$ cat config.mk
export PLATFORM = asap7
export DESIGN_NAME = ps2_kbd_tx
export DESIGN_NICKNAME = d
export VERILOG_FILES = /design/src/rtl/ps2_pkg.sv /design/src/rtl/ps2_tx_frame.sv /design/src/rtl/ps2_kbd_tx.sv
export SDC_FILE = /design/constraint.sdc
export NUM_CORES = 1
export LEC_CHECK = 0
export ABC_AREA = 1
export BUFFER_PORTS_ARGS = -buffer_cell BUFx2_ASAP7_75t_R
export CORE_MARGIN = 0.75
export CORE_UTILIZATION = 45
export CORNER = BC
export DETAILED_ROUTE_END_ITERATION = 8
export PLACE_DENSITY_LB_ADDON = 0.05
export SLEW_MARGIN = 20
export SYNTH_ARGS = -nofsm -noshare
export SYNTH_HDL_FRONTEND = slang
export SYNTH_HIERARCHICAL = 1
export SYNTH_MINIMUM_KEEP_SIZE = 0
export SYNTH_SLANG_ARGS = --single-unit
$ cat constraint.sdc
# times in ps, capacitances in fF
create_clock -name clk -period 240 [get_ports clk]
set_clock_uncertainty 10 [all_clocks]
set_input_delay 24 -clock clk [delete_from_list [all_inputs] [get_ports clk]]
set_output_delay 24 -clock clk [all_outputs]
set_load 1 [all_outputs]
$ cat src/rtl/ps2_pkg.sv
// ============================================================================
// Module      : ps2_pkg
// Description : Shared definitions for the PS/2 keyboard transmitter:
//               top-level FSM state encoding, scan-code prefixes, frame
//               length and a helper that assembles one 11-bit frame.
// Macro       : PS2_TX_EXT_EN (consumed by ps2_kbd_tx, not by this package)
// Revision    : 1.0 - initial release
// ============================================================================
`default_nettype none

package ps2_pkg;

  // Top-level sequencer states
  typedef enum logic [2:0] {
    ST_IDLE  = 3'd0,
    ST_LOAD  = 3'd1,
    ST_SHIFT = 3'd2,
    ST_GAP   = 3'd3,
    ST_HOLD  = 3'd4
  } state_t;

  localparam logic [7:0] BREAK_PREFIX = 8'hF0;
  localparam logic [7:0] EXT_PREFIX   = 8'hE0;
  localparam int         FRAME_BITS   = 11;
  // Longest event: E0 F0 code
  localparam int         SEQ_MAX      = 3;

  // Frame in transmit order from bit 0: start, data LSB first, odd parity, stop
  function automatic logic [FRAME_BITS-1:0] build_frame(input logic [7:0] b);
    return {1'b1, ~^b, b, 1'b0};
  endfunction

endpackage : ps2_pkg

`default_nettype wire

$ cat src/rtl/ps2_tx_frame.sv
// ============================================================================
// Module      : ps2_tx_frame
// Description : Serializes one byte as an 11-bit PS/2 device-to-host frame.
//               Each bit lasts 2*CLK_DIV cycles: data changes at the start of
//               the period, ps2_clk is high for the first half and low for
//               the second half.
// Ports       : clk, clrn      - clock, async active-low reset
//               start          - begin a frame with tx_byte next cycle
//               tx_byte [7:0]  - byte to send, captured on start
//               abort          - drop the frame, release lines next cycle
//               ps2_clk/data   - registered PS/2 line drivers (idle 1)
//               frame_done     - high during the final cycle of a frame
// Revision    : 1.0 - initial release
// ============================================================================
`default_nettype none

module ps2_tx_frame
  import ps2_pkg::*;
#(
  parameter int CLK_DIV = 2000
) (
  input  logic       clk,
  input  logic       clrn,
  input  logic       start,
  input  logic [7:0] tx_byte,
  input  logic       abort,
  output logic       ps2_clk,
  output logic       ps2_data,
  output logic       frame_done
);

  localparam int               CNT_W    = $clog2(2 * CLK_DIV);
  localparam logic [CNT_W-1:0] HALF_M1  = CNT_W'(CLK_DIV - 1);
  localparam logic [CNT_W-1:0] PER_M1   = CNT_W'(2 * CLK_DIV - 1);
  localparam logic [CNT_W-1:0] PER_M2   = CNT_W'(2 * CLK_DIV - 2);
  localparam logic [3:0]       LAST_IDX = 4'(FRAME_BITS - 1);

  logic                    r_busy;
  logic [CNT_W-1:0]        r_cnt;
  logic [3:0]              r_idx;
  logic [FRAME_BITS-1:0]   w_frame;
  // Bits still to be shifted out; bit 0 is always the next one to drive
  logic [FRAME_BITS-2:0]   r_shift;

  assign w_frame = build_frame(tx_byte);

  always_ff @(posedge clk or negedge clrn) begin
    if (!clrn) begin
      r_busy     <= 1'b0;
      r_cnt      <= '0;
      r_idx      <= '0;
      r_shift    <= '1;
      ps2_clk    <= 1'b1;
      ps2_data   <= 1'b1;
      frame_done <= 1'b0;
    end else begin
      frame_done <= 1'b0;
      if (abort) begin
        r_busy   <= 1'b0;
        r_cnt    <= '0;
        r_idx    <= '0;
        ps2_clk  <= 1'b1;
        ps2_data <= 1'b1;
      end else if (start) begin
        r_busy   <= 1'b1;
        r_cnt    <= '0;
        r_idx    <= '0;
        r_shift  <= w_frame[FRAME_BITS-1:1];
        ps2_data <= w_frame[0];
        ps2_clk  <= 1'b1;
      end else if (r_busy) begin
        if (r_cnt == HALF_M1) begin
          ps2_clk <= 1'b0;
          r_cnt   <= r_cnt + 1'b1;
        end else if (r_cnt == PER_M1) begin
          r_cnt   <= '0;
          ps2_clk <= 1'b1;
          if (r_idx == LAST_IDX) begin
            // Stop bit's low phase is over: release both lines
            r_busy   <= 1'b0;
            ps2_data <= 1'b1;
          end else begin
            r_idx    <= r_idx + 1'b1;
            ps2_data <= r_shift[0];
            r_shift  <= {1'b1, r_shift[FRAME_BITS-2:1]};
          end
        end else begin
          r_cnt <= r_cnt + 1'b1;
          // Flag one cycle early so the sequencer's state change lines up
          // with the edge that releases the lines.
          if (r_idx == LAST_IDX && r_cnt == PER_M2)
            frame_done <= 1'b1;
        end
      end
    end
  end

endmodule : ps2_tx_frame

`default_nettype wire

$ cat src/rtl/ps2_kbd_tx.sv
// ============================================================================
// Module      : ps2_kbd_tx
// Description : Device-side PS/2 keyboard transmitter. Accepts one key event
//               over valid/ready and sends it as one or more byte frames,
//               with a BYTE_GAP idle period after every byte. Host inhibit
//               aborts the byte in flight; it is resent after inhibit drops.
// Macro       : PS2_TX_EXT_EN - adds key_ext input; E0 prefix when set.
// Ports       : clk, clrn            - clock, async active-low reset
//               req_valid/req_ready  - event handshake
//               key_code, key_break  - scan code and release flag
//               key_ext              - extended key (PS2_TX_EXT_EN only)
//               inhibit              - host inhibit, synchronous to clk
//               ps2_clk, ps2_data    - PS/2 lines, idle 1
//               done                 - one-cycle pulse at end of event
// Revision    : 1.0 - initial release
// ============================================================================
`default_nettype none

module ps2_kbd_tx
  import ps2_pkg::*;
#(
  parameter int CLK_DIV  = 2000,
  parameter int BYTE_GAP = 4000
) (
  input  logic       clk,
  input  logic       clrn,
  input  logic       req_valid,
  output logic       req_ready,
  input  logic [7:0] key_code,
  input  logic       key_break,
`ifdef PS2_TX_EXT_EN
  input  logic       key_ext,
`endif
  input  logic       inhibit,
  output logic       ps2_clk,
  output logic       ps2_data,
  output logic       done
);

  localparam int               GAP_W    = (BYTE_GAP > 1) ? $clog2(BYTE_GAP) : 1;
  localparam logic [GAP_W-1:0] GAP_LAST = GAP_W'(BYTE_GAP - 1);

  state_t           r_state;
  logic [7:0]       r_seq [SEQ_MAX];
  logic [1:0]       r_len;
  logic [1:0]       r_ptr;
  logic [GAP_W-1:0] r_gap;

  logic [7:0]       w_seq [SEQ_MAX];
  logic [1:0]       w_len;
  logic             w_start;
  logic             w_abort;
  logic             w_frame_done;
  logic             w_more;
  logic             w_active;

  // Byte sequence for the offered event
  always_comb begin
    w_seq[0] = key_code;
    w_seq[1] = key_code;
    w_seq[2] = key_code;
    w_len    = 2'd1;
`ifdef PS2_TX_EXT_EN
    case ({key_ext, key_break})
      2'b01: begin
        w_seq[0] = BREAK_PREFIX;
        w_len    = 2'd2;
      end
      2'b10: begin
        w_seq[0] = EXT_PREFIX;
        w_len    = 2'd2;
      end
      2'b11: begin
        w_seq[0] = EXT_PREFIX;
        w_seq[1] = BREAK_PREFIX;
        w_len    = 2'd3;
      end
      default: ;
    endcase
`else
    if (key_break) begin
      w_seq[0] = BREAK_PREFIX;
      w_len    = 2'd2;
    end
`endif
  end

  assign req_ready = (r_state == ST_IDLE) && !inhibit;
  assign w_active  = (r_state == ST_LOAD) || (r_state == ST_SHIFT) || (r_state == ST_GAP);
  assign w_abort   = inhibit && w_active;
  assign w_start   = (r_state == ST_LOAD) && !inhibit;
  // r_ptr advances when a frame completes, so it always names the next
  // byte still owed to the host (also after an abort or a gap-time inhibit).
  assign w_more    = (r_ptr != r_len);

  always_ff @(posedge clk or negedge clrn) begin
    if (!clrn) begin
      r_state <= ST_IDLE;
      r_len   <= '0;
      r_ptr   <= '0;
      r_gap   <= '0;
      done    <= 1'b0;
      for (int i = 0; i < SEQ_MAX; i++) r_seq[i] <= '0;
    end else begin
      done <= 1'b0;
      case (r_state)
        ST_IDLE: begin
          if (req_valid && !inhibit) begin
            r_seq   <= w_seq;
            r_len   <= w_len;
            r_ptr   <= '0;
            r_state <= ST_LOAD;
          end
        end
        ST_LOAD: begin
          r_gap   <= '0;
          r_state <= inhibit ? ST_HOLD : ST_SHIFT;
        end
        ST_SHIFT: begin
          r_gap <= '0;
          if (inhibit) begin
            r_state <= ST_HOLD;
          end else if (w_frame_done) begin
            r_ptr   <= r_ptr + 1'b1;
            r_state <= ST_GAP;
          end
        end
        ST_GAP: begin
          if (inhibit) begin
            r_gap   <= '0;
            r_state <= ST_HOLD;
          end else if (r_gap == GAP_LAST) begin
            r_gap <= '0;
            if (w_more) begin
              r_state <= ST_LOAD;
            end else begin
              done    <= 1'b1;
              r_state <= ST_IDLE;
            end
          end else begin
            r_gap <= r_gap + 1'b1;
          end
        end
        ST_HOLD: begin
          // Gap restarts for as long as the host keeps inhibiting
          if (inhibit) begin
            r_gap <= '0;
          end else if (r_gap == GAP_LAST) begin
            r_gap <= '0;
            if (w_more) begin
              r_state <= ST_LOAD;
            end else begin
              done    <= 1'b1;
              r_state <= ST_IDLE;
            end
          end else begin
            r_gap <= r_gap + 1'b1;
          end
        end
        default: r_state <= ST_IDLE;
      endcase
    end
  end

  ps2_tx_frame #(
    .CLK_DIV (CLK_DIV)
  ) u_frame (
    .clk        (clk),
    .clrn       (clrn),
    .start      (w_start),
    .tx_byte    (r_seq[r_ptr]),
    .abort      (w_abort),
    .ps2_clk    (ps2_clk),
    .ps2_data   (ps2_data),
    .frame_done (w_frame_done)
  );

endmodule : ps2_kbd_tx

`default_nettype wire
==> results.txt, run 1 <==
outcome = complete, no violations
switch share = 43.43%
die area = 172.3 um2
min Tclk post-route = 233.2 ps
share of cells above drive strength 1 = 24.69%
vias in the first global route = 3841
CTS tree = built
largest net degree at the start of global routing = 30
Post-CTS Setup Inserts = 0
DP Wirelength = 786.6 um
RSZ-0062 raised after global routing = no
# clock sinks = 65
Slew @ Worst Pin = 129.9 ps
final hold vios = 0
Final Worst Setup Slack = 6.751 ps
area grow syn2layout = 17.16%
Synth Flop Type = DFFASRHQNx1
TritonRoute pass-1 iters = 2
overflow left after global routing = 0
antenna diode count = 0
final WL = 1049 um
DIE HEIGHT = 13.13 um
Die X = 13.13 um
Design Area, Final = 71.28 um2
Comb power frac = 59.3%
maximum clock frequency = 4287 MHz
fillcell total = 761
P_int = 0.001328 W
Place WS = 10.79 ps
gr usage total = 8.109%
clk root buf = BUFx4
FP Rows = 42
crit path DAT = 256 ps
Crit Path Max Fanout = 8
Sw Pwr = 0.001019 W
M4 wire length = 43 um
buffers added on ports = 16
first-pass GRT wire length = 1808 um
IO Pins = 17
detail-routed via count per cell = 6.190
data required time of the critical path = 263 ps
Initial Util = 46.21%
Yosys warnings = 33
synth unique cells = 36
max-slew violations = 0
Synth Register Bits = 65
slew margin rel. = 59.39%
Synth Cell Area = 60.84 um2
CTS Buf Count = 9
nets = 571
# setup viols final = 0
PD cells = 32920 mW/mm2
M3 WL post-DR = 526 um
nature of the critical path endpoint = flop
clock share of power = 14.2%
Max VDD drop = 0.01195 V
Pleak = 33.73 nW
wl on M2 = 452 um
Reg clk slew, reported paths = 15 ps
register area share after synthesis = 40.50%
initial DRC count = 93
sequential group share of total power = 26.5%
buffer depth of the longest clock path = 2
core area = 131.7 um2
Clock Latency Late Sink = 47 ps
crit share post-route = 97.19%
Max-cap violations = 0
worst min-delay path class = in -> reg
Avg Inst Size Synth = 0.1383 um2
WL/cell = 1.621 um
placer congestion estimate = 0.5594
kind of start point of the critical path = flop
post-route ant nets = 0
via count = 4005
CTS resizes = 0
CTS Hold Buffers Added = 17
htree depth = 3
ys async rst share = 100.0%
WS Path Type = reg -> reg
Mapped Cells = 440
placed cell area = 68.07 um2
Residual DRC = 0
## worst paths after layout
check,startpoint,endpoint,slack [ps],cells past startpoint
min,key_code[3],r_seq[3]$_DFFE_PN0P_,3,4
min reg2reg,u_frame/ps2_data$_DFFE_PN1P_,u_frame/ps2_data$_DFFE_PN1P_,29,1
max,r_state[0]$_DFFE_PN0P_,u_frame/r_cnt[10]$_DFFE_PN0P_,7,9
max in group asynchronous,clrn,r_seq[23]$_DFFE_PN0P_,147,4
min in group asynchronous,clrn,r_ptr[1]$_DFFE_PN0P_,10,3
max reg2reg,r_state[0]$_DFFE_PN0P_,u_frame/r_cnt[10]$_DFFE_PN0P_,7,9
## worst max-delay path: stages, from the launching register on
cell	delay [ps]
DFFASRHQNx1	54
NAND2x2	15
NAND2x2	15
NOR2x2	17
NOR2x2	11
AND2x4	21
INVx2	16
AND2x2	23
NAND3x1	14
AND3x1	20
## placed cells by master (no fill, tap or decap), drive strengths merged, types with 21 or more instances in the layout
cell type / instances
AND3: 22
AO21: 39
AOI21: 33
BUF: 69
DFFASRHQN: 65
INV: 73
NAND2: 39
NOR2: 61
OAI21: 21
TIEHI: 65
## logic make-up after synthesis
kind of cell / share of synthesized area (%)
and+or+nand+nor: 27.94
AOI/OAI and AO/OA: 20.32
buffers and inverters: 7.381
DFF: 40.50
xor gates and xnor gates: 3.714
other: 0.1438
## metal layers
metal / part of all wire [%] / global-route usage (%)
M7: 0 / 0
M6: 0 / 0
M5: 2.5 / 2.967
M4: 4.1 / 1.643
M3: 50 / 15.78
M2: 43 / 19.33
## power groups by stage
stage / Sequential (W) / Combinational [W] / Clock [W]
6_report: 0.000622 / 0.00139 / 0.000333
5_1_grt: 0.000630 / 0.00147 / 0.000351
4_1_cts: 0.000623 / 0.00140 / 0.000338
3_5_place_dp: 0.000632 / 0.00139 / 0
3_3_place_gp: 0.000631 / 0.00138 / 0
2_1_floorplan: 0.000624 / 0.00123 / 0
## registers in the layout, summed over array words and instances (netlist names)
register	count
u_frame/r_idx	4
u_frame/frame_done	1
u_frame/r_busy	1
r_seq	16
r_state	3
r_gap	12
u_frame/r_shift	9
u_frame/ps2_data	1
done	1
r_len	2
u_frame/ps2_clk	1
r_ptr	2
u_frame/r_cnt	12
## synthesized netlist by cell type, types with 2 or more instances
library cell | instances | area share, %
INVx1 | 64 | 4.6
AND4x1 | 3 | 0.50
NOR3x2 | 2 | 0.96
INVx3 | 3 | 0.36
AO21x2 | 4 | 0.67
NOR2x2 | 8 | 1.9
NAND2x2 | 7 | 1.7
DFFASRHQNx1 | 65 | 40
OA21x2 | 2 | 0.34
AND3x1 | 22 | 3.2
AND2x4 | 2 | 0.48
BUFx3 | 2 | 0.29
NOR3x1 | 5 | 1.3
BUFx2 | 3 | 0.36
XOR2x2 | 12 | 3.2
AND2x2 | 13 | 1.9
AOI211x1 | 3 | 0.86
OAI22x1 | 2 | 0.48
OR4x1 | 3 | 0.50
INVx2 | 4 | 0.38
OR2x2 | 3 | 0.43
OAI21x1 | 21 | 4.0
AO21x1 | 35 | 5.0
NAND3x1 | 9 | 2.4
AO22x1 | 12 | 2.6
NAND2x1 | 32 | 4.6
TIEHIx1 | 2 | 0.14
BUFx6f | 5 | 1.2
NOR2x1 | 53 | 7.6
AOI21x1 | 33 | 6.3
## metrics by stage
step / hold slack [ps] / setup TNS, ps / cells / utilization [%] / power, W
floorplan: -11.79 / -28.32 / 503 / - / 0.001855
CTS: 0.0008951 / 0 / 646 / 54.09 / 0.002361
finish: 2.641 / 0 / 647 / 54.14 / 0.002347
global placement: 27.76 / 0 / 613 / 51.71 / 0.002016
detailed placement: 28.43 / 0 / 613 / 51.71 / 0.002022
global route: 0.1593 / 0 / 647 / 54.14 / 0.002446
## layout make-up
type / instances / area, um2 / share of cell area, %
Tie cell: 65 / 2.843 / 3.989
Clock buffer: 15 / 1.823 / 2.557
Tap cell: 84 / 2.449 / 3.436
Timing Repair Buffer: 54 / 4.228 / 5.932
Clock inverter: 1 / 0.07290 / 0.1023
Multi-Input combinational cell: 291 / 31.81 / 44.63
Sequential cell: 65 / 24.64 / 34.57
Inverter: 72 / 3.412 / 4.786
Power figures use the tool's default switching activity.
==> inputs of run 2 (changes only) <==
Settings changed: CORE_UTILIZATION 45 to 56.
==> run 2 against run 1 <==
  * Flip-flop and latch count did not move
  * Total power up 0.55%
  * Non-clock buffer count increased by 4
  * Worst setup slack worse by 1.1 ps
  * Wire length fell by 2.0%
  * Register-to-register slack about the same
  * Combinational power increased by 3%
  * Clock-buffer cell count fell by 1
  * Critical path depth decreased by 2
  * Clock power down 9.6%
  * Critical path type unchanged
  * Sequential power about the same
==> results.txt, run 2 (synthesis results as in run 1) <==
Comb power frac = 60.8%
# clock sinks = 65
first-pass GRT wire length = 1740 um
CTS Buf Count = 9
M4 wire length = 59 um
Top Registers = r_seq x16, r_gap x12, u_frame/r_cnt x12
P_int = 0.001327 W
share of cells above drive strength 1 = 26.10%
Largest Register = r_seq
DP Wirelength = 745.6 um
wl on M2 = 403 um
M3 WL post-DR = 552 um
crit path DAT = 257 ps
nets = 576
buffer depth of the longest clock path = 2
Die X = 11.92 um
nature of the critical path endpoint = flop
Pleak = 34.27 nW
crit share post-route = 97.64%
post-route ant nets = 0
final hold vios = 0
min Tclk post-route = 234.3 ps
FP Rows = 38
Max VDD drop = 0.01036 V
outcome = complete, no violations
area grow syn2layout = 17.78%
placed cell area = 67.43 um2
max FFs per register = 16
clk root buf = BUFx2
sequential group share of total power = 26.5%
via count = 4113
Max-cap violations = 0
area occupied by multi-input gates = 32.13 um2
Reg clk slew, reported paths = 25 ps
die area = 142.2 um2
kind of start point of the critical path = flop
TritonRoute pass-1 iters = 2
RSZ-0062 raised after global routing = no
PD cells = 32930 mW/mm2
initial DRC count = 62
largest net degree at the start of global routing = 23
Final Util = 67.37%
Most common cell on crit path = XOR2x2
WL/cell = 1.599 um
switch share = 43.75%
crit-path max cell delay = 57 ps
IO Pins = 17
# setup viols final = 0
core area = 106.4 um2
vias in the first global route = 3894
detail-routed via count per cell = 6.397
max-slew violations = 0
fillcell total = 589
data required time of the critical path = 263 ps
leading cell types in the layout, fill and taps excluded = 65 x DFFASRHQNx1, 65 x TIEHIx1, 62 x INVx1, 51 x NOR2x1, 47 x BUFx2
CP max stage cell = DFFASRHQNx1
maximum clock frequency = 4268 MHz
Design Area, Final = 71.66 um2
Slew @ Worst Pin = 94.28 ps
placer congestion estimate = 0.5560
final WL = 1028 um
CTS tree = built
worst min-delay path class = in -> async
Sw Pwr = 0.001032 W
overflow left after global routing = 0
slew margin rel. = 70.54%
Reg area = 24.64 um2
gr usage total = 9.626%
Crit Path Max Fanout = 5
Clock Latency Late Sink = 46 ps
antenna diode count = 0
buffers added on ports = 16
Initial Util = 57.20%
htree depth = 3
Residual DRC = 0
DIE HEIGHT = 11.92 um
worst-path cell chain = XOR2x2 -> AO22x2 -> XOR2x2 -> XOR2x2 -> XOR2x2 -> NOR2x1 -> OAI21x1
clock share of power = 12.7%
WS Path Type = reg -> reg
==> run 2: layout make-up <==
type | count | area share, %
Inverter | 72 | 4.761
Tie cell | 65 | 3.967
Multi-Input combinational cell | 292 | 44.84
Sequential cell | 65 | 34.38
Clock inverter | 1 | 0.1017
Clock buffer | 14 | 2.218
Tap cell | 76 | 3.093
Timing Repair Buffer | 58 | 6.633
==> run 2: power by group through the flow <==
stage	combinational, W	clock, W	sequential (W)
final	0.00143	0.000301	0.000624
after global routing	0.00150	0.000316	0.000633
after CTS	0.00137	0.000303	0.000622
after detailed placement	0.00136	0	0.000633
after global placement	0.00135	0	0.000632
after floorplan	0.00123	0	0.000624
==> run 2: final timing paths <==
| kind | startpoint | endpoint | slack, ps | cells after the start |
|---|---|---|---|---|
| max in group asynchronous | clrn | r_seq[23]$_DFFE_PN0P_ | 155 | 4 |
| min in group clk | key_code[4] | r_seq[20]$_DFFE_PN0P_ | 5 | 4 |
| hold / removal | clrn | u_frame/r_idx[3]$_DFFE_PN0P_ | 2 | 3 |
| setup reg to reg | r_ptr[1]$_DFFE_PN0P_ | u_frame/r_shift[8]$_DFFE_PN1P_ | 6 | 7 |
| hold reg to reg | u_frame/ps2_data$_DFFE_PN1P_ | u_frame/ps2_data$_DFFE_PN1P_ | 28 | 1 |
| setup / recovery | r_ptr[1]$_DFFE_PN0P_ | u_frame/r_shift[8]$_DFFE_PN1P_ | 6 | 7 |
==> run 2: critical path, delay by kind of cell, from the launching register on <==
| family | cells | cell delay (ps) |
|---|---|---|
| DFF | 1 | 57 |
| AOI/OAI and AO/OA | 2 | 32 |
| xor gates and xnor gates | 4 | 111 |
| and+or+nand+nor | 1 | 8 |
==> run 2: routing by layer <==
metal,track usage (%),part of all wire (%)
M2,21.66,39
M3,20.81,54
M4,2.229,5.7
M5,2.129,1.2
M6,0,0
M7,0,0
==> run 2: timing repair <==
item | in CTS | in global routing
cloned | 0 | 1
setup buffers | 0 | 6
hold buffers | 19 | 3
pin swaps | 0 | 3
endpoints found under the hold margin | 36 | 3
gates resized for setup | 1 | 6
setup endpoints to repair | 3 | 12
==> run 2: metrics by stage <==
step | power [W] | hold WS (ps) | TNS [ps] | std cells | setup WS (ps)
5_1_grt | 0.002450 | 0.2416 | 0 | 643 | 0.8869
2_1_floorplan | 0.001855 | -11.79 | -28.32 | 503 | -4.084
6_report | 0.002360 | 1.561 | 0 | 643 | 5.675
3_3_place_gp | 0.001981 | 27.86 | 0 | 599 | 6.500
4_1_cts | 0.002295 | 0.3091 | 0 | 633 | 0.3575
3_5_place_dp | 0.001993 | 28.11 | 0 | 599 | 3.805
==> inputs of run 3 (changes only) <==
Settings changed: SETUP_SLACK_MARGIN set to 50.0.
==> run 3 against run 2 <==
  * Combinational power up 29%
  * Worst setup slack better by 8.3 ps
  * Sequential power down 1%
  * Critical path type unchanged
  * Non-clock buffer count up 60
  * Global-route usage up 0.82 points
  * Critical endpoint unchanged
==> results.txt, run 3 (synthesis results as in run 1) <==
nature of the critical path endpoint = flop
Pleak = 44.30 nW
detail-routed via count per cell = 6.289
WL/cell = 1.629 um
buffer depth of the longest clock path = 2
largest net degree at the start of global routing = 29
TritonRoute pass-1 iters = 4
Initial Util = 57.20%
crit share post-route = 94.16%
Largest Register = r_seq
final hold vios = 0
Top Registers = r_seq x16, r_gap x12, u_frame/r_cnt x12
initial DRC count = 103
fillcell total = 558
max-slew violations = 0
WHS = 5.535 ps
leading cell types in the layout, fill and taps excluded = 65 x DFFASRHQNx1, 65 x TIEHIx1, 59 x INVx1, 54 x BUFx3, 47 x BUFx2
Crit Path Max Fanout = 5
CTS Buf Count = 9
Cell Count Post-Placement = 604
Sw Pwr = 0.001150 W
Worst Path Buf+Inv = 0
Max VDD drop = 0.01325 V
Residual DRC = 0
Comb power frac = 67.3%
sequential group share of total power = 22.5%
outcome = complete, no violations
die area = 142.2 um2
Slew @ Worst Pin = 66.33 ps
gr usage total = 10.45%
IO Pins = 17
Design Power = 0.002749 W
area grow syn2layout = 31.23%
placer congestion estimate = 0.5878
P_int = 0.001598 W
worst min-delay path class = in -> reg
Finished Layout Cells = 703
nets = 636
# clock sinks = 65
clk root buf = BUFx2
Post-Route Setup TNS = 0 ps
Design Area, Final = 79.84 um2
post-route ant nets = 0
Max-cap violations = 0
clock share of power = 10.3%
PD cells = 34430 mW/mm2
Clock Latency Late Sink = 46 ps
vias in the first global route = 4063
CP top delay family = XOR/XNOR gates
worst-path cell chain = XOR2x2 -> AO22x2 -> XOR2x2 -> XOR2x2 -> XOR2x2 -> NOR2x1 -> OAI21x1
maximum clock frequency = 4425 MHz
DIE HEIGHT = 11.92 um
max FFs per register = 16
CP max stage cell = DFFASRHQNx1
slew margin rel. = 79.27%
via count = 4421
share of cells above drive strength 1 = 36.52%
data required time of the critical path = 265 ps
overflow left after global routing = 0
core area = 106.4 um2
# setup viols final = 0
buffers added on ports = 16
crit path DAT = 251 ps
Reg clk slew, reported paths = 24 ps
crit-path max cell delay = 57 ps
RSZ-0062 raised after global routing = yes
min Tclk post-route = 226.0 ps
kind of start point of the critical path = flop
CTS tree = built
switch share = 41.84%
antenna diode count = 0
htree depth = 3
FP Rows = 38
first-pass GRT wire length = 1877 um
Most common cell on crit path = XOR2x2
DP Wirelength = 786.5 um
WS Path Type = reg -> reg
final WL = 1145 um
Die X = 11.92 um
placed cell area = 68.39 um2
## run 3: metrics by stage
step | utilization [%] | worst slack, ps
floorplan | - | -2.406
global placement | 64.30 | 15.09
detailed placement | 64.30 | 12.59
CTS | 70.44 | 13.45
global route | 75.05 | 9.369
finish | 75.05 | 14.01
## run 3: final timing paths
path,start,end,slack (ps),cells past startpoint
max,r_ptr[0]$_DFFE_PN0P_,u_frame/r_shift[8]$_DFFE_PN1P_,14,7
min,key_break,r_seq[17]$_DFFE_PN0P_,6,4
max reg2reg,r_ptr[0]$_DFFE_PN0P_,u_frame/r_shift[8]$_DFFE_PN1P_,14,7
min reg2reg,u_frame/ps2_clk$_DFFE_PN1P_,u_frame/ps2_clk$_DFFE_PN1P_,29,1
max in group asynchronous,clrn,r_gap[11]$_DFFE_PN0P_,150,5
min in group asynchronous,clrn,u_frame/r_shift[3]$_DFFE_PN1P_,13,4
## run 3: final cells by class
class | count | area [um2] | area share, %
well taps | 76 | 2.216 | 2.776
flip-flops and latches | 65 | 24.64 | 30.86
multi-input cells | 292 | 33.62 | 42.11
clock buffers | 14 | 1.443 | 1.808
clock inverters | 1 | 0.08748 | 0.1096
tie cells | 65 | 2.843 | 3.561
inverters | 72 | 3.616 | 4.529
repair buffers | 118 | 11.37 | 14.24
## run 3: tightest hold or removal path: stages
cell	delay, ps
BUFx2	10
BUFx2	11
INVx1	12
AO22x1	18
## run 3: power by group through the flow
stage	Clock (W)	Sequential, W	Combinational, W
4_1_cts	0.000284	0.000621	0.00163
3_3_place_gp	0	0.000633	0.00140
3_5_place_dp	0	0.000635	0.00141
2_1_floorplan	0	0.000624	0.00126
6_report	0.000282	0.000618	0.00185
5_1_grt	0.000301	0.000626	0.00192
## run 3: what timing repair did
item / 4_1_cts / 5_1_grt
gates resized for setup: 25 / 35
cloned: 1 / 2
setup buffers: 27 / 33
hold endpoints to repair: 41 / 1
pin swaps: 21 / 27
hold buffers: 20 / 1
endpoints found under the setup margin: 59 / 60
## run 3: layer usage
layer | track usage [%] | vias up | part of all wire (%) | wire length [um]
M1 | - | 1717 | - | -
M2 | 24.47 | 2490 | 39 | 441
M3 | 21.36 | 189 | 53 | 606
M4 | 1.823 | 25 | 6.3 | 72
M5 | 3.568 | 0 | 2.1 | 24
M6 | 0 | 0 | 0 | 0
M7 | 0 | - | 0 | 0
